## src/rtl/pila_pkg.sv

```systemverilog
// Shared defaults and sizing helpers for the pila LIFO stack.
package pila_pkg;

   localparam int unsigned DEF_WIDTH = 10;
   localparam int unsigned DEF_DEPTH = 8;

   // Bits needed to hold an occupancy of 0..depth inclusive.
   function automatic int unsigned calc_cw(input int unsigned depth);
      return $clog2(depth + 1);
   endfunction

   // Bits needed to address depth entries (at least one).
   function automatic int unsigned calc_aw(input int unsigned depth);
      return (depth > 1) ? $clog2(depth) : 1;
   endfunction

endpackage

```

## src/rtl/pila_sync_if.sv

```systemverilog
// Command and status bundle between the PC logic (master) and the stack (slave).
interface pila_sync_if
   import pila_pkg::*;
#(
   parameter int unsigned WIDTH = DEF_WIDTH,
   parameter int unsigned DEPTH = DEF_DEPTH
) ();

   localparam int unsigned CW = calc_cw(DEPTH);

   logic             push;
   logic             pop;
   logic             clear;
   logic [WIDTH-1:0] inpush;
   logic [WIDTH-1:0] outpop;
   logic [WIDTH-1:0] top;
   logic [CW-1:0]    count;
   logic             empty;
   logic             full;
   logic             overflow;
   logic             underflow;

   modport master (
      output push, pop, clear, inpush,
      input  outpop, top, count, empty, full, overflow, underflow
   );

   modport slave (
      input  push, pop, clear, inpush,
      output outpop, top, count, empty, full, overflow, underflow
   );

endinterface

```

## src/rtl/pila_mem.sv

```systemverilog
// DEPTH x WIDTH storage: one synchronous write port, one asynchronous read port.
// Contents are deliberately not reset.
module pila_mem
   import pila_pkg::*;
#(
   parameter int unsigned WIDTH = DEF_WIDTH,
   parameter int unsigned DEPTH = DEF_DEPTH,
   localparam int unsigned AW   = calc_aw(DEPTH)
) (
   input  logic             clk,
   input  logic             we,
   input  logic [AW-1:0]    waddr,
   input  logic [WIDTH-1:0] wdata,
   input  logic [AW-1:0]    raddr,
   output logic [WIDTH-1:0] rdata
);

   logic [WIDTH-1:0] mem [DEPTH];

   // Write port: commit wdata on the rising edge when enabled.
   always_ff @(posedge clk) begin
      if (we) begin
         mem[waddr] <= wdata;
      end
   end

   assign rdata = mem[raddr];

endmodule

```

## src/rtl/pila_sync.sv

```systemverilog
// Synchronous LIFO for return addresses. count doubles as the stack pointer;
// the top entry lives at mem[count-1].
module pila_sync
   import pila_pkg::*;
#(
   parameter int unsigned WIDTH = DEF_WIDTH,
   parameter int unsigned DEPTH = DEF_DEPTH
) (
   input logic        clk,
   input logic        reset,
   pila_sync_if.slave bus
);

   localparam int unsigned CW = calc_cw(DEPTH);
   localparam int unsigned AW = calc_aw(DEPTH);

   logic [CW-1:0]    count_q, count_d;
   logic [WIDTH-1:0] outpop_q, outpop_d;
   logic             ovf_q, ovf_d;
   logic             unf_q, unf_d;

   logic             is_empty, is_full;
   logic             we;
   logic [AW-1:0]    waddr;
   logic [AW-1:0]    raddr;
   logic [WIDTH-1:0] rdata;

   assign is_empty = (count_q == '0);
   assign is_full  = (count_q == CW'(DEPTH));

   // Top index is only formed when non-empty; slot 0 is a harmless default.
   assign raddr = is_empty ? '0 : AW'(count_q - CW'(1));

   pila_mem #(
      .WIDTH (WIDTH),
      .DEPTH (DEPTH)
   ) u_mem (
      .clk   (clk),
      .we    (we),
      .waddr (waddr),
      .wdata (bus.inpush),
      .raddr (raddr),
      .rdata (rdata)
   );

   // Next-state: clear beats push/pop; push+pop on non-empty replaces the top.
   always_comb begin
      count_d  = count_q;
      outpop_d = outpop_q;
      ovf_d    = ovf_q;
      unf_d    = unf_q;
      we       = 1'b0;
      waddr    = AW'(count_q);
      if (bus.clear) begin
         count_d = '0;
         ovf_d   = 1'b0;
         unf_d   = 1'b0;
      end else begin
         unique case ({bus.push, bus.pop})
            2'b10: begin
               if (is_full) begin
                  ovf_d = 1'b1;
               end else begin
                  we      = 1'b1;
                  count_d = count_q + CW'(1);
               end
            end
            2'b01: begin
               if (is_empty) begin
                  unf_d = 1'b1;
               end else begin
                  outpop_d = rdata;
                  count_d  = count_q - CW'(1);
               end
            end
            2'b11: begin
               if (is_empty) begin
                  // Pop is dropped, push still lands in slot 0.
                  unf_d   = 1'b1;
                  we      = 1'b1;
                  waddr   = '0;
                  count_d = CW'(1);
               end else begin
                  outpop_d = rdata;
                  we       = 1'b1;
                  waddr    = raddr;
               end
            end
            default: ;
         endcase
      end
   end

   // State register: asynchronous reset clears count, flags and outpop.
   always_ff @(posedge clk or posedge reset) begin
      if (reset) begin
         count_q  <= '0;
         outpop_q <= '0;
         ovf_q    <= 1'b0;
         unf_q    <= 1'b0;
      end else begin
         count_q  <= count_d;
         outpop_q <= outpop_d;
         ovf_q    <= ovf_d;
         unf_q    <= unf_d;
      end
   end

   assign bus.outpop    = outpop_q;
   assign bus.top       = is_empty ? '0 : rdata;
   assign bus.count     = count_q;
   assign bus.empty     = is_empty;
   assign bus.full      = is_full;
   assign bus.overflow  = ovf_q;
   assign bus.underflow = unf_q;

endmodule

```

## src/flat_wrapper.sv

```systemverilog
// flat-port wrapper written by rule: the top's interface ports become plain ports
module pila_sync_flat import pila_pkg::*;
#(
   parameter int unsigned WIDTH = DEF_WIDTH,
   parameter int unsigned DEPTH = DEF_DEPTH
)
  (clk, reset, bus_push, bus_pop, bus_clear, bus_inpush, bus_outpop, bus_top, bus_count, bus_empty, bus_full, bus_overflow, bus_underflow);
  pila_sync_if #(.WIDTH(WIDTH), .DEPTH(DEPTH)) bus_i ();
  input logic clk;
  input logic reset;
  input wire logic [$bits(bus_i.push)-1:0] bus_push;
  input wire logic [$bits(bus_i.pop)-1:0] bus_pop;
  input wire logic [$bits(bus_i.clear)-1:0] bus_clear;
  input wire logic [$bits(bus_i.inpush)-1:0] bus_inpush;
  output wire logic [$bits(bus_i.outpop)-1:0] bus_outpop;
  output wire logic [$bits(bus_i.top)-1:0] bus_top;
  output wire logic [$bits(bus_i.count)-1:0] bus_count;
  output wire logic [$bits(bus_i.empty)-1:0] bus_empty;
  output wire logic [$bits(bus_i.full)-1:0] bus_full;
  output wire logic [$bits(bus_i.overflow)-1:0] bus_overflow;
  output wire logic [$bits(bus_i.underflow)-1:0] bus_underflow;
  assign bus_i.push = bus_push;
  assign bus_i.pop = bus_pop;
  assign bus_i.clear = bus_clear;
  assign bus_i.inpush = bus_inpush;
  assign bus_outpop = bus_i.outpop;
  assign bus_top = bus_i.top;
  assign bus_count = bus_i.count;
  assign bus_empty = bus_i.empty;
  assign bus_full = bus_i.full;
  assign bus_overflow = bus_i.overflow;
  assign bus_underflow = bus_i.underflow;
  pila_sync #(.WIDTH(WIDTH), .DEPTH(DEPTH)) u_core (.clk(clk), .reset(reset), .bus(bus_i));
endmodule
```

## config.mk

```make
export PLATFORM = ihp-sg13g2
export DESIGN_NAME = pila_sync_flat
export DESIGN_NICKNAME = d
export VERILOG_FILES = /design/src/rtl/pila_pkg.sv /design/src/rtl/pila_sync_if.sv /design/src/rtl/pila_mem.sv /design/src/rtl/pila_sync.sv /design/src/flat_wrapper.sv
export SDC_FILE = /design/constraint.sdc
export NUM_CORES = 1
export LEC_CHECK = 0
export BUFFER_PORTS_ARGS = -buffer_cell sg13g2_buf_2
export CAP_MARGIN = 5
export CORE_UTILIZATION = 56
export CTS_CLUSTER_DIAMETER = 50
export DETAILED_ROUTE_END_ITERATION = 7
export GPL_ROUTABILITY_DRIVEN = 0
export GPL_TIMING_DRIVEN = 0
export HOLD_SLACK_MARGIN = 0.1
export MAX_ROUTING_LAYER = Metal4
export PLACE_DENSITY_LB_ADDON = 0.1
export SLEW_MARGIN = 10
export SYNTH_ARGS = -nofsm -noshare
export SYNTH_HDL_FRONTEND = slang
export SYNTH_SLANG_ARGS = --single-unit
```

## constraint.sdc

```tcl
create_clock -name clk -period 1.75 [get_ports clk]
set_input_delay 0.175 -clock clk [delete_from_list [all_inputs] [get_ports clk]]
set_output_delay 0.175 -clock clk [all_outputs]
set_load 0.03 [all_outputs]
```

Yosys cells after proc, flatten, opt, wreduce, memory -nomap -nowiden
Memory sizes are Yosys's and may differ from the RTL's.
Cells that the tools add are included.

operators by class
  reduce and logical (&&, ||, !) cells = 11
  equality and inequality tests = 7
  bitwise gates (word level) = 2
  muxes and demuxes = 21
  $add $sub $neg = 2

operators with widths
  operator               count
  $mux W4                4
  $mux W3                4
  $pmux W4 S3            1
  $mux W1                10
  $mux W10               1
  $reduce_bool A2 Y1     4
  $ne A3 B3 Y1 const B   2
  $add A4 B1 Y4 const B  1
  $eq A2 B2 Y1 const B   2
  $eq A4 B4 Y1 const B   1
  $logic_not A4 Y1       1
  $reduce_and A2 Y1      2
  $reduce_and A4 Y1      1
  $reduce_bool A4 Y1     1
  $sub A4 B1 Y4 const B  1
  $ne A3 B2 Y1 const B   1
  $reduce_and A3 Y1      1
  $eq A2 B1 Y1 const B   1
  $not A1 Y1             2
  $pmux W1 S2            1
  $reduce_or A2 Y1       1

storage, ports and cells
  output and inout port bits = 28
  input port bits = 15
  logic and storage cells = 48
  register bits = 16
  memories kept = 1
  RAM bits = 80

memory list
  memory            depth  bits a word  read ports  clocked after memory_dff  wr ports  RTL line        text
  u_core.u_mem.mem  8      10           1           0                         1         pila_mem.sv:18  logic [WIDTH-1:0] mem [DEPTH];

Logic depth before layout (Yosys ltp)
Gate-level depths: netlist of the first run.

  depth in word-level cells = 6
  gate-level depth with buffers = 8
  gate-level depth less buffers = 5

Cells and area by module
From an unflattened synthesis of the first run, not the netlist that was laid out.

second synthesis, totals
  cells, all modules = 319
  area, all modules = 8,397.0 µm²

by module, submodules not included
  module     seq. area each (µm²)  cells an instance  instances  area an instance (µm²)
  pila_mem   3,919.1               219                1          6,713.3
  pila_sync  783.8                 100                1          1,683.8

Least setup slack after synthesis of the first run
Ideal clock, no wire load.

  path type = reg-to-output
  from = reg u_core.count_q[0], in the netlist u_core.bus.count[0]
  to = out bus_top[0]
  path slack = 491 ps
  stages on the path, launching flop included = 9
  arrival = 1,084 ps
  required time = 1,575 ps
  path buffers = 3
  cells stage by stage = dfrbpq_1 -> buf_8 -> or2_1 -> buf_2 -> buf_4 -> o21ai_1 -> o21ai_1 -> nand2_1 -> nor2_1

between the ends
  word-level cells in the longest chain between the ends = 4
  elaborated cells on any way between the ends = 5
  those cells by class = 1 x add/sub; 2 x mux; 1 x reduce/logical; 1 x memory

RTL lines
  element                                                   RTL line                          text
  start: declaration                                        pila_sync.sv:17                   logic [CW-1:0] count_q, count_d;
  start signal: assignment                                  pila_sync.sv:102                  count_q <= count_d;
  $sub A4 B1 Y4 / $logic_not A4 Y1 (equally long branches)  pila_sync.sv:32, pila_sync.sv:28
  $mux W3                                                   pila_sync.sv:32                   assign raddr = is_empty ? '0 : AW'(count_q - CW'(1));
  $mem_v2 Z8 W10                                            n/a
  $mux W10 (*)                                              pila_sync.sv:110                  assign bus.top = is_empty ? '0 : rdata;
  end: declaration                                          flat_wrapper.sv:16                output wire logic [$bits(bus_i.top)-1:0] bus_top;

Mark *: on every way between the ends. The rest lies on a longest branch, timed or not.

Worst setup path after layout of the first run
  from = reg u_core.count_q[2], in the netlist u_core.bus.count[2]
  to = reg u_core.outpop_q[5], in the netlist u_core.bus.outpop[5]

between the ends
  word-level cells in the longest chain between the ends = 3
  elaborated cells on any way between the ends = 6
  those cells by class = 1 x add/sub; 1 x mux; 1 x bitwise; 2 x reduce/logical; 1 x memory

RTL lines
  element                                                     RTL line                          text
  $sub A4 B1 Y4 / $logic_not A4 Y1 (equally long branches)    pila_sync.sv:32, pila_sync.sv:28
  $mux W3 / $not A1 Y1 (equally long branches)                n/a
  $mem_v2 Z8 W10 / $reduce_and A3 Y1 (equally long branches)  n/a
  end signal: assignment                                      pila_sync.sv:103                  outpop_q <= outpop_d;
  end: declaration                                            pila_sync.sv:18                   logic [WIDTH-1:0] outpop_q, outpop_d;

Parallel ways exist; a longest one is shown, timed or not.
A chain may end at the register's enable or synchronous reset.

==> results of run 1 <==
[power by group through the flow]
| stage | logic [mW] | clock network [mW] | registers, mW |
|---|---|---|---|
| finish | 3.16 | 1.23 | 4.38 |
| floorplan | 1.65 | 0 | 4.43 |
| detailed placement | 2.44 | 0 | 4.41 |
| global placement | 2.29 | 0 | 4.38 |
| CTS | 2.76 | 1.24 | 4.38 |
| global route | 3.41 | 1.32 | 4.44 |
[kinds of logic after synthesis]
group | Yosys count
mux | 112
compound gates | 75
buf+inv | 54
xor+xnor | 2
simple gates | 105
flops | 96
other cells | 1
[final cells by class]
| cell class | count | area, um2 |
|---|---|---|
| multi-input combinational | 294 | 3800 |
| tie | 80 | 581 |
| clock buffer | 17 | 392 |
| sequential | 96 | 4710 |
| fill | 686 | 4460 |
| inverter | 8 | 54.4 |
| buffer | 42 | 606 |
| timing repair buffer | 103 | 1200 |
[stage by stage]
stage / cell area, um2 / instances
floorplan: 9640 / 524
global placement: 9910 / 554
detailed placement: 10200 / 588
CTS: 10900 / 626
global route: 11300 / 640
finish: 11300 / 640
[layer usage]
metal | routed length [um] | vias up
Metal5 | 0 | -
Metal4 | 1070 | 0
Metal3 | 8280 | 140
Metal2 | 9380 | 1850
Metal1 | - | 1956
[final timing paths]
kind | start | end | slack [ns] | depth (start not counted)
worst min register to register | u_core.bus.outpop[4]$_DFFE_PP0P_ | u_core.bus.outpop[4]$_DFFE_PP0P_ | 0.28 | 2
worst max register to register | u_core.bus.count[2]$_DFFE_PP0P_ | u_core.bus.outpop[5]$_DFFE_PP0P_ | 0.04 | 15
worst min-delay path | bus_inpush[1] | u_core.u_mem.mem[4][1]$_DFFE_PP_ | 0.15 | 2
max in group asynchronous | reset | u_core.bus.outpop[9]$_DFFE_PP0P_ | 0.72 | 5
min in group asynchronous | reset | u_core.bus.outpop[7]$_DFFE_PP0P_ | 0.43 | 3
worst max-delay path | u_core.bus.count[2]$_DFFE_PP0P_ | u_core.bus.outpop[5]$_DFFE_PP0P_ | 0.04 | 15
[state kept, by name (all words and copies together) (netlist names)]
| register | flops |
|---|---|
| u_core.u_mem.mem | 80 |
| u_core.bus.outpop | 10 |
| u_core.bus.count | 4 |
| u_core.bus.overflow | 1 |
| u_core.bus.underflow | 1 |
[layout by cell type (no fill, tap or decap), types with 2 or more instances in the layout]
cell type,count
sg13g2_nor3_1,14
sg13g2_nor2_1,22
sg13g2_dfrbpq_1,93
sg13g2_dfrbpq_2,3
sg13g2_and2_1,2
sg13g2_buf_16,3
sg13g2_buf_1,62
sg13g2_nor2b_1,2
sg13g2_mux2_1,112
sg13g2_nand2_1,14
sg13g2_inv_2,3
sg13g2_nand2b_2,2
sg13g2_nand2b_1,12
sg13g2_nor3_2,6
sg13g2_tiehi,80
sg13g2_nand3_1,4
sg13g2_buf_2,35
sg13g2_nor2_2,7
sg13g2_buf_4,17
sg13g2_a21oi_1,5
sg13g2_nand2_2,10
sg13g2_or2_1,4
sg13g2_o21ai_1,43
sg13g2_inv_1,4
sg13g2_a22oi_1,24
sg13g2_dlygate4sd3_1,2
sg13g2_buf_8,43
[repair_timing]
item | 4_1_cts | 5_1_grt
gates resized for setup | 51 | 41
setup buffers | 21 | 18
hold buffers | 2 | 0
endpoints found under the setup margin | 10 | 18
pin swaps | 9 | 21
endpoints found under the hold margin | 2 | 0
[worst reg2reg max path: stages (launching register included)]
cell and delay (ns):
sg13g2_dfrbpq_2 0.20, sg13g2_buf_8 0.08, sg13g2_buf_16 0.07, sg13g2_or2_1 0.09, sg13g2_a21oi_2 0.12, sg13g2_buf_8 0.12, sg13g2_o21ai_1 0.17, sg13g2_nand2_2 0.11
sg13g2_buf_1 0.10, sg13g2_buf_1 0.08, sg13g2_buf_1 0.07, sg13g2_buf_1 0.07, sg13g2_buf_1 0.06, sg13g2_buf_1 0.07, sg13g2_buf_1 0.08, sg13g2_o21ai_1 0.09
==> Implementation_results.wiki, run 1 <==
{| class="wikitable"
! Metric !! Value
|-
| Floorplan die height || 162 um
|-
| Combinational share of power || 36.0%
|-
| Final wirelength || 18.7 mm
|-
| Detailed-route vias per instance || 6.17
|-
| Source-to-sink clock delay at the later pin of the worst-skew pair || 0.34 ns
|-
| Mux share of post-synthesis cell area || 22.4%
|-
| Total design power || between 8 and 9 mW
|-
| Number of nets with antenna violations after detailed routing || 0
|-
| Internal power component || 6.44 mW
|-
| Well-Tap Cells || 0
|-
| Count of H-tree levels built during CTS || 4
|-
| Hold Violations, Final || 0
|-
| Top achievable clock speed || 583 MHz
|-
| Peak supply drop || approximately 10 mV
|-
| Iteration-0 DRC count of the detailed router || 226
|-
| Vias in the first global route || roughly 4100
|-
| Worst-path fanout max || 8
|-
| Metal4 usage || 0.0518%
|-
| Critical-path cell list || buf_8, buf_16, or2_1, a21oi_2, buf_8, o21ai_1, nand2_2, buf_1, buf_1, buf_1, buf_1, buf_1, buf_1, buf_1, o21ai_1
|-
| Half-perimeter wire length after detailed placement || 13.7 mm
|-
| CP endpoint kind || flip-flop
|-
| Violated checks || fanout limit
|-
| Grt ovf || 0
|-
| Clock share of power || 14.0%
|-
| Total of warnings raised by yosys || 1
|-
| Stage delay of the slowest cell on the critical path || approximately 0.20 ns
|-
| Time the worst path needs with I/O delays and setup || 1.71 ns
|-
| Horizontal die dimension || 162 um
|-
| Reported max-cap violation count || 0
|-
| Most instantiated flip-flop cell in the synthesis netlist || sg13g2_dfrbpq_1
|-
| Period Utilization, post-route || between 90 and 100%
|-
| Register bit total from synthesis || 96
|-
| Core area || 15800 um2
|-
| Worst slack at placement || -0.0814 ns
|-
| Setup TNS || 0 ns
|-
| DR pass1 iterations || 4
|-
| Number of instances in the synthesized netlist || 445
|-
| Fraction of power spent switching nets || 26.6%
|-
| Pins over their fanout limit || 1
|-
| Maximum clock skew at final layout || 0.00882 ns
|-
| Main combinational cell family by area after synthesis || multiplexers
|-
| Seq pwr share || 49.9%
|-
| Count of final setup violators || 0
|-
| GRT busiest layer || Metal2
|-
| Overall track demand over capacity in global routing || 13.4%
|-
| Number of rows in the core area || 33
|-
| Average wire per cell in the routed design || 29.3 um
|-
| Metal3 track demand over resource in global routing || ~16%
|-
| Max-slew headroom || 87.0%
|-
| Area growth from synthesis to final layout || 25.1%
|-
| Top Family by Delay on Critical Path || buffers and inverters
|-
| Clock buffer count from CTS || 17
|-
| Critical path arrival || between 1.5 and 2 ns
|-
| Number of distinct library cell variants in the gate-level netlist after synthesis || 35
|-
| Buffer and inverter count on the worst path || 10
|-
| Vias || 3946
|-
| Xor-xnor portion of the synthesized cell area || less than 1%
|-
| WHS || 0.146 ns
|-
| Smallest setup slack after layout || 0.0352 ns
|-
| Cell with the largest stage delay on the worst path || sg13g2_dfrbpq_2
|-
| Port-buffer cells || 30
|-
| Final core occ || 71.8%
|-
| Result of the run || complete, but fails checks
|-
| Most common cell in the netlist || sg13g2_mux2_1
|-
| Synthesized-area fraction occupied by ao, oa, aoi and oai cells || 8.07%
|-
| Most area-consuming cells after synthesis || sg13g2_dfrbpq_1, sg13g2_mux2_1, sg13g2_o21ai_1
|-
| Sequential element share of the synthesized area || around half
|-
| Crit path kind || reg -> reg
|-
| Number of diodes || 0
|-
| Type of the most critical hold path || in -> reg
|-
| Yosys top cell by area || sg13g2_dfrbpq_1
|-
| Number of I/O pins || 43
|-
| Maximum number of pins on one net before global-route repair || 17
|-
| Most frequent cell on the critical path || sg13g2_buf_1
|-
| Nets || between 600 and 700
|-
| RSZ-0062 raised after global routing || yes
|-
| Data required time of the worst path || 1.95 ns
|-
| Buffer type at the clock tree root || sg13g2_buf_4
|-
| Max-slew violation count || 0
|-
| Global routing Metal2 resource utilization || a little under a quarter
|-
| Top-area cell type share of the netlist area || 51.9%
|-
| Cell Pwr Density || roughly 770 nW/um2
|-
| Number of buffers between clock root and the deepest sink || 2
|-
| Synthesized cell area || 9070 um2
|-
| Initial Utilization || 57.4%
|-
| Sink count of the clock tree || 96
|-
| CP Launch Type || flip-flop
|-
| CTS tree || done
|-
| Clock-pin slew on the worst setup and hold paths || approximately 0.04 ns
|-
| Simple logic cell fraction of the synthesized area || 10.5%
|-
| Cell types with the highest counts after synthesis || sg13g2_mux2_1, sg13g2_dfrbpq_1, sg13g2_o21ai_1
|-
| Fraction of final layout cells with drive strength greater than 1 || around 21%
|-
| Wire length of the first global-routing pass || approximately 28 mm
|-
| Transition time at the pin with the least slew margin || 0.325 ns
|-
| Number of antenna violations at the first check in global routing || 0
|-
| Leakage || roughly 370 nW
|-
| Net Sw Power || 2.33 mW
|-
| Die Footprint || 26300 um2
|-
| DRC violation count after routing || 0
|-
| Avg Cell Area, Syn || around 20 um2
|}
(Power assumes the default switching activity.)
==> run 2, diff against run 1 <==
Settings changed: CAP_MARGIN 5 to 20, CORE_UTILIZATION 56 to 64.
==> Implementation_results.wiki, run 2 (synthesized netlist as in run 1, its figures left out) <==
{| class="wikitable"
! Metric !! Value
|-
| Pins over their fanout limit || 1 (unchanged)
|-
| Register-to-Register Setup Slack || 0.09 ns (was 0.04 ns)
|-
| Area growth from synthesis to final layout || 24.2% (was 25.1%)
|-
| Setup TNS || 0 ns (unchanged)
|-
| Most common library cell in the layout ignoring fill and taps || sg13g2_mux2_1 (unchanged)
|-
| Well-Tap Cells || 0 (unchanged)
|-
| Count of cells along the worst hold path || 2 (unchanged)
|-
| Number of nets with antenna violations after detailed routing || 0 (unchanged)
|-
| Maximum clock skew at final layout || 0.00326 ns (was 0.00882 ns)
|-
| Nets || 644 (was 657)
|-
| Iteration-0 DRC count of the detailed router || 286 (was 226)
|-
| Horizontal die dimension || 154 um (was 162 um)
|-
| Data required time of the worst path || 1.57 ns (was 1.95 ns)
|-
| Overall track demand over capacity in global routing || 14.4% (was 13.4%)
|-
| Worst slack at placement || -0.0848 ns (was -0.0814 ns)
|-
| Period Utilization, post-route || 95.6% (was 98.0%)
|-
| Top library cells by usage in the layout, fill and taps aside || sg13g2_mux2_1, sg13g2_dfrbpq_1, sg13g2_tiehi (unchanged)
|-
| Max-slew headroom || 87.2% (was 87.0%)
|-
| DRC violation count after routing || 0 (unchanged)
|-
| Average wire per cell in the routed design || 29.4 um (was 29.3 um)
|-
| Combinational share of power || 35.2% (was 36.0%)
|-
| Maximum number of pins on one net before global-route repair || 17 (unchanged)
|-
| Filler cell count in the final layout || 524 (was 686)
|-
| R2r endpoint || u_core.bus.outpop[8]$_DFFE_PP0P_ (was u_core.bus.outpop[5]$_DFFE_PP0P_)
|-
| Top achievable clock speed || 598 MHz (was 583 MHz)
|-
| Critical register-to-register path startpoint || u_core.bus.count[2]$_DFFE_PP0P_ (unchanged)
|-
| CP endpoint kind || output port (was flip-flop)
|-
| Post-Layout Cell Count || 627 (was 640)
|-
| Metal3 routed WL || 7.68 mm (was 8.28 mm)
|-
| Peak supply drop || 8.88 mV (was 9.98 mV)
|-
| Transition time at the pin with the least slew margin || 0.322 ns (was 0.325 ns)
|-
| Leakage || 258 nW (was 371 nW)
|-
| Smallest setup slack after layout || 0.0766 ns (was 0.0352 ns)
|-
| Detailed-route vias per instance || 6.29 (was 6.17)
|-
| Hold Violations, Final || 0 (unchanged)
|-
| Time the worst path needs with I/O delays and setup || 1.67 ns (was 1.71 ns)
|-
| CP Launch Type || flip-flop (unchanged)
|-
| Fraction of power spent switching nets || 26.6% (about the same)
|-
| CTS tree || done (unchanged)
|-
| Floorplan die height || 154 um (was 162 um)
|-
| Wire length of the first global-routing pass || 27.6 mm (was 28.5 mm)
|-
| Initial Utilization || 65.3% (was 57.4%)
|-
| Final non-filler cell area || 11300 um2 (about the same)
|-
| Port-buffer cells || 30 (unchanged)
|-
| Vias || 3941 (was 3946)
|-
| Detailed-routing wirelength on Metal2 || 9.67 mm (was 9.38 mm)
|-
| Type of the most critical hold path || in -> reg (unchanged)
|-
| DR pass1 iterations || 4 (unchanged)
|-
| Reported max-cap violation count || 0 (unchanged)
|-
| Violated checks || fanout limit (unchanged)
|-
| Number of rows in the core area || 31 (was 33)
|-
| Clock share of power || 14.1% (was 14.0%)
|-
| Final wirelength || 18.4 mm (was 18.7 mm)
|-
| Crit path kind || reg -> out (was reg -> reg)
|-
| Number of diodes || 0 (unchanged)
|-
| Die Footprint || 23700 um2 (was 26300 um2)
|-
| Vias in the first global route || 4029 (was 4137)
|-
| Largest register FFs || 80 (unchanged)
|-
| Total design power || 8.66 mW (was 8.77 mW)
|-
| RSZ-0062 raised after global routing || yes (unchanged)
|-
| Final core occ || 81.1% (was 71.8%)
|-
| Net Sw Power || 2.30 mW (was 2.33 mW)
|-
| Clock-pin slew on the worst setup and hold paths || 0.04 ns (about the same)
|-
| Dpl cell area || 10200 um2 (unchanged)
|-
| Number of buffers between clock root and the deepest sink || 2 (unchanged)
|-
| Count of H-tree levels built during CTS || 4 (unchanged)
|-
| Max-slew violation count || 0 (unchanged)
|-
| # placed instances || 588 (unchanged)
|-
| Startpoint of the tightest hold check path || bus_inpush[9] (was bus_inpush[1])
|-
| Sink count of the clock tree || 96 (unchanged)
|-
| Core area || 13900 um2 (was 15800 um2)
|-
| Buffer type at the clock tree root || sg13g2_buf_4 (unchanged)
|-
| Half-perimeter wire length after detailed placement || 13.3 mm (was 13.7 mm)
|-
| Grt ovf || 0 (unchanged)
|-
| Metal4 wire length || 1.09 mm (was 1.07 mm)
|-
| WHS || 0.129 ns (was 0.146 ns)
|-
| Endpoint of the worst hold-timing path || u_core.u_mem.mem[3][9]$_DFFE_PP_ (was u_core.u_mem.mem[4][1]$_DFFE_PP_)
|-
| Source-to-sink clock delay at the later pin of the worst-skew pair || 0.34 ns (about the same)
|-
| Fraction of final layout cells with drive strength greater than 1 || 21.7% (was 20.6%)
|-
| Cell Pwr Density || 768 nW/um2 (was 773 nW/um2)
|-
| Internal power component || 6.36 mW (was 6.44 mW)
|-
| Number of I/O pins || 43 (unchanged)
|-
| Worst-path fanout max || 8 (unchanged)
|-
| Critical path arrival || 1.50 ns (was 1.92 ns)
|-
| Number of antenna violations at the first check in global routing || 0 (unchanged)
|-
| Count of final setup violators || 0 (unchanged)
|-
| R2r worst-path depth || 15 (unchanged)
|-
| Result of the run || complete, but fails checks (unchanged)
|-
| Register ranked first by flip-flop count || u_core.u_mem.mem (unchanged)
|-
| Seq pwr share || 50.7% (was 49.9%)
|-
| Clock buffer count from CTS || 17 (unchanged)
|}
[run 2: changes by cell type in the layout (fill, tap and decap cells not counted), sizes merged]
cell         previous run  this run
buf                   160       148
dlygate4sd3             2         1
[run 2: cell type report]
| cell class | count | area [um2] | share of cell area (%) |
|---|---|---|---|
| sequential | 96 | 4710 | 41.8 |
| multi-input combinational | 294 | 3820 | 33.9 |
| timing repair buffer | 89 | 1090 | 9.68 |
| buffer | 43 | 622 | 5.52 |
| tie | 80 | 581 | 5.15 |
| clock buffer | 17 | 392 | 3.48 |
| inverter | 8 | 54.4 | 0.483 |
[run 2: what timing repair did]
| action | in CTS | in global routing |
|---|---|---|
| hold buffers | 1 | 0 |
| pin swaps | 3 | 21 |
| endpoints found under the hold margin | 1 | 0 |
| setup endpoints to repair | 10 | 18 |
| setup buffers | 3 | 21 |
| gates resized for setup | 47 | 49 |
| cloned | 0 | 0 |
[run 2: power by group through the flow]
| stage | combinational, mW | sequential [mW] | clock [mW] |
|---|---|---|---|
| 5_1_grt | 3.27 | 4.45 | 1.31 |
| 2_1_floorplan | 1.65 | 4.43 | 0 |
| 3_5_place_dp | 2.42 | 4.41 | 0 |
| 4_1_cts | 2.61 | 4.38 | 1.23 |
| 6_report | 3.05 | 4.39 | 1.22 |
| 3_3_place_gp | 2.28 | 4.38 | 0 |
[run 2: layer usage]
| layer | up-vias | track usage [%] | part of all wire (%) |
|---|---|---|---|
| Metal2 | 1870 | 27.4 | 52 |
| Metal5 | - | - | 0 |
| Metal3 | 144 | 15.3 | 42 |
| Metal1 | 1927 | - | - |
| Metal4 | 0 | 0.193 | 5.9 |
[run 2: worst max path at each step]
stage,start,to,cells after the start
3_5_place_dp,u_core.bus.count[0]$_DFFE_PP0P_,bus_top[8],11
2_1_floorplan,u_core.bus.count[0]$_DFFE_PP0P_,bus_top[0],8
3_3_place_gp,u_core.bus.count[1]$_DFFE_PP0P_,bus_top[4],8
6_report,u_core.bus.count[2]$_DFFE_PP0P_,bus_top[8],9
4_1_cts,u_core.bus.count[2]$_DFFE_PP0P_,bus_top[4],10
5_1_grt,u_core.bus.count[1]$_DFFE_PP0P_,bus_top[8],10
[run 2: critical path, cell delays in order (launching register included)]
cell,delay (ns)
sg13g2_dfrbpq_2,0.20
sg13g2_buf_8,0.08
sg13g2_buf_16,0.07
sg13g2_or2_1,0.10
sg13g2_a21oi_2,0.11
sg13g2_buf_8,0.12
sg13g2_o21ai_1,0.17
sg13g2_nand2_2,0.12
sg13g2_nor2_2,0.09
sg13g2_buf_8,0.10
==> run 3, diff against run 2 <==
--- a/constraint.sdc
+++ b/constraint.sdc
@@ -3,2 +3,2 @@
 set_output_delay 0.175 -clock clk [all_outputs]
-set_load 0.03 [all_outputs]
+set_load 0.005 [all_outputs]
==> Implementation_results.wiki, run 3 (synthesized netlist as in run 1, its figures left out) <==
{| class="wikitable"
! Metric !! Value
|-
| Result of the run || complete, but fails checks (unchanged)
|-
| Violated checks || fanout limit (unchanged)
|-
| Die Footprint || 23700 um2 (unchanged)
|-
| Transition time at the pin with the least slew margin || 0.314 ns (was 0.322 ns)
|-
| CTS tree || done (unchanged)
|-
| Hold Violations, Final || 0 (unchanged)
|-
| Buffer type at the clock tree root || sg13g2_buf_4 (unchanged)
|-
| Number of I/O pins || 43 (unchanged)
|-
| Worst slack at placement || -0.0458 ns (was -0.0848 ns)
|-
| Final core occ || 79.2% (was 81.1%)
|-
| DR pass1 iterations || 5 (was 4)
|-
| Count of final setup violators || 0 (unchanged)
|-
| RSZ-0062 raised after global routing || yes (unchanged)
|-
| Endpoint of the worst hold-timing path || u_core.u_mem.mem[3][9]$_DFFE_PP_ (unchanged)
|-
| Number of diodes || 0 (unchanged)
|-
| Nets || 636 (was 644)
|-
| # placed instances || 588 (unchanged)
|-
| Number of antenna violations at the first check in global routing || 0 (unchanged)
|-
| Start point of the critical path || u_core.bus.count[0]$_DFFE_PP0P_ (was u_core.bus.count[2]$_DFFE_PP0P_)
|-
| Type of the most critical hold path || in -> reg (unchanged)
|-
| Port-buffer cells || 30 (unchanged)
|-
| Number of buffers between clock root and the deepest sink || 2 (unchanged)
|-
| Cell Pwr Density || 745 nW/um2 (was 768 nW/um2)
|-
| Initial Utilization || 65.3% (unchanged)
|-
| Clock buffer count from CTS || 17 (unchanged)
|-
| Final wirelength || 17.9 mm (was 18.4 mm)
|-
| Clock-pin slew on the worst setup and hold paths || 0.04 ns (about the same)
|-
| Vias || 3892 (was 3941)
|-
| Critical path arrival || 1.88 ns (was 1.50 ns)
|-
| Register-to-Register Setup Slack || 0.08 ns (was 0.09 ns)
|-
| Iteration-0 DRC count of the detailed router || 210 (was 286)
|-
| CP endpoint kind || flip-flop (was output port)
|-
| CP Launch Type || flip-flop (unchanged)
|-
| WHS || 0.127 ns (was 0.129 ns)
|-
| Reported max-cap violation count || 0 (unchanged)
|-
| Wire length of the first global-routing pass || 27.3 mm (was 27.6 mm)
|-
| Core area || 13900 um2 (unchanged)
|-
| Grt ovf || 0 (unchanged)
|-
| Maximum clock skew at final layout || 0.00297 ns (was 0.00326 ns)
|-
| Post-Layout Cell Count || 619 (was 627)
|-
| Max-slew headroom || 87.5% (was 87.2%)
|-
| Count of cells along the worst hold path || 2 (unchanged)
|-
| Half-perimeter wire length after detailed placement || 13.3 mm (unchanged)
|-
| Source-to-sink clock delay at the later pin of the worst-skew pair || 0.34 ns (about the same)
|-
| Smallest setup slack after layout || 0.0835 ns (was 0.0766 ns)
|-
| Horizontal die dimension || 154 um (unchanged)
|-
| R2r worst-path depth || 17 (was 15)
|-
| Well-Tap Cells || 0 (unchanged)
|-
| Number of nets with antenna violations after detailed routing || 0 (unchanged)
|-
| Data required time of the worst path || 1.96 ns (was 1.57 ns)
|-
| R2r endpoint || u_core.bus.outpop[8]$_DFFE_PP0P_ (unchanged)
|-
| Leakage || 266 nW (was 258 nW)
|-
| DRC violation count after routing || 0 (unchanged)
|-
| Top achievable clock speed || 600 MHz (was 598 MHz)
|-
| Most common library cell in the layout ignoring fill and taps || sg13g2_mux2_1 (unchanged)
|-
| Total design power || 8.19 mW (was 8.66 mW)
|-
| Pins over their fanout limit || 1 (unchanged)
|-
| Number of rows in the core area || 31 (unchanged)
|-
| Floorplan die height || 154 um (unchanged)
|-
| Crit path kind || reg -> reg (was reg -> out)
|-
| Critical register-to-register path startpoint || u_core.bus.count[0]$_DFFE_PP0P_ (was u_core.bus.count[2]$_DFFE_PP0P_)
|-
| Fraction of final layout cells with drive strength greater than 1 || 21.2% (was 21.7%)
|-
| Register ranked first by flip-flop count || u_core.u_mem.mem (unchanged)
|-
| Average wire per cell in the routed design || 29.0 um (was 29.4 um)
|-
| Max-slew violation count || 0 (unchanged)
|-
| Largest register FFs || 80 (unchanged)
|-
| Startpoint of the tightest hold check path || bus_inpush[9] (unchanged)
|-
| Worst-path fanout max || 8 (unchanged)
|-
| Area growth from synthesis to final layout || 21.3% (was 24.2%)
|-
| Top library cells by usage in the layout, fill and taps aside || sg13g2_mux2_1, sg13g2_dfrbpq_1, sg13g2_tiehi (unchanged)
|-
| Overall track demand over capacity in global routing || 14.2% (was 14.4%)
|-
| Vias in the first global route || 3999 (was 4029)
|-
| Period Utilization, post-route || 95.2% (was 95.6%)
|-
| Time the worst path needs with I/O delays and setup || 1.67 ns (about the same)
|-
| Sink count of the clock tree || 96 (unchanged)
|-
| Peak supply drop || 9.21 mV (was 8.88 mV)
|-
| Count of H-tree levels built during CTS || 4 (unchanged)
|-
| Maximum number of pins on one net before global-route repair || 17 (unchanged)
|-
| Detailed-route vias per instance || 6.29 (about the same)
|}
## run 3: cell count changes in the layout (fill, tap and decap cells not counted), sizes merged
cell  delta
buf      -8
## run 3: worst max-delay path: stages (launching register included)
cell and delay, ns:
sg13g2_dfrbpq_2 0.20, sg13g2_buf_8 0.07, sg13g2_buf_8 0.08, sg13g2_buf_2 0.09, sg13g2_buf_8 0.09, sg13g2_buf_4 0.11, sg13g2_buf_8 0.09, sg13g2_a22oi_1 0.05
sg13g2_o21ai_1 0.08, sg13g2_nand2_2 0.12, sg13g2_buf_1 0.09, sg13g2_buf_1 0.06, sg13g2_buf_1 0.07, sg13g2_buf_1 0.07, sg13g2_buf_1 0.07, sg13g2_buf_1 0.07
sg13g2_buf_1 0.06, sg13g2_o21ai_1 0.07
## run 3: worst max-delay path by stage
stage | slack, ns | endpoint
final | 0.08 | u_core.bus.outpop[8]$_DFFE_PP0P_
after floorplan | 0.71 | u_core.u_mem.mem[3][0]$_DFFE_PP_
after CTS | 0.005 | bus_top[8]
after global placement | 0.43 | bus_top[4]
after global routing | -0.03 | u_core.bus.outpop[8]$_DFFE_PP0P_
after detailed placement | -0.05 | bus_top[8]
## run 3: repair_timing
action	4_1_cts	5_1_grt
hold buffers	1	0
setup buffers	0	15
setup endpoints to repair	10	18
resized for setup	42	29
endpoints found under the hold margin	1	0
pin swaps	3	16
## run 3: area by class of cell
cell class                 instances  area (um2)
sequential                        96        4710
timing repair buffer              80         909
inverter                           8        54.4
clock buffer                      17         392
fill                             551        2890
multi-input combinational        294        3800
buffer                            44         557
tie                               80         581
## run 3: per-stage QoR
stage / setup TNS (ns) / area (um2)
2_1_floorplan: 0 / 9640
3_3_place_gp: 0 / 9910
3_5_place_dp: -0.124 / 10200
4_1_cts: 0 / 10700
5_1_grt: -0.0736 / 11000
6_report: 0 / 11000
## run 3: routing by layer
metal   track usage (%)  vias to the layer above  wire length (um)
Metal5                -                        -                 0
Metal4           0.0193                        0               779
Metal3             15.2                      150              7590
Metal2             27.2                     1835              9560
Metal1                -                     1907                 -
## run 3: power breakdown
group,internal (mW),switching (mW),total [mW]
registers,4.09,0.295,4.39
clock network,0.690,0.529,1.22
logic,1.42,1.16,2.59
total,6.20,1.99,8.19
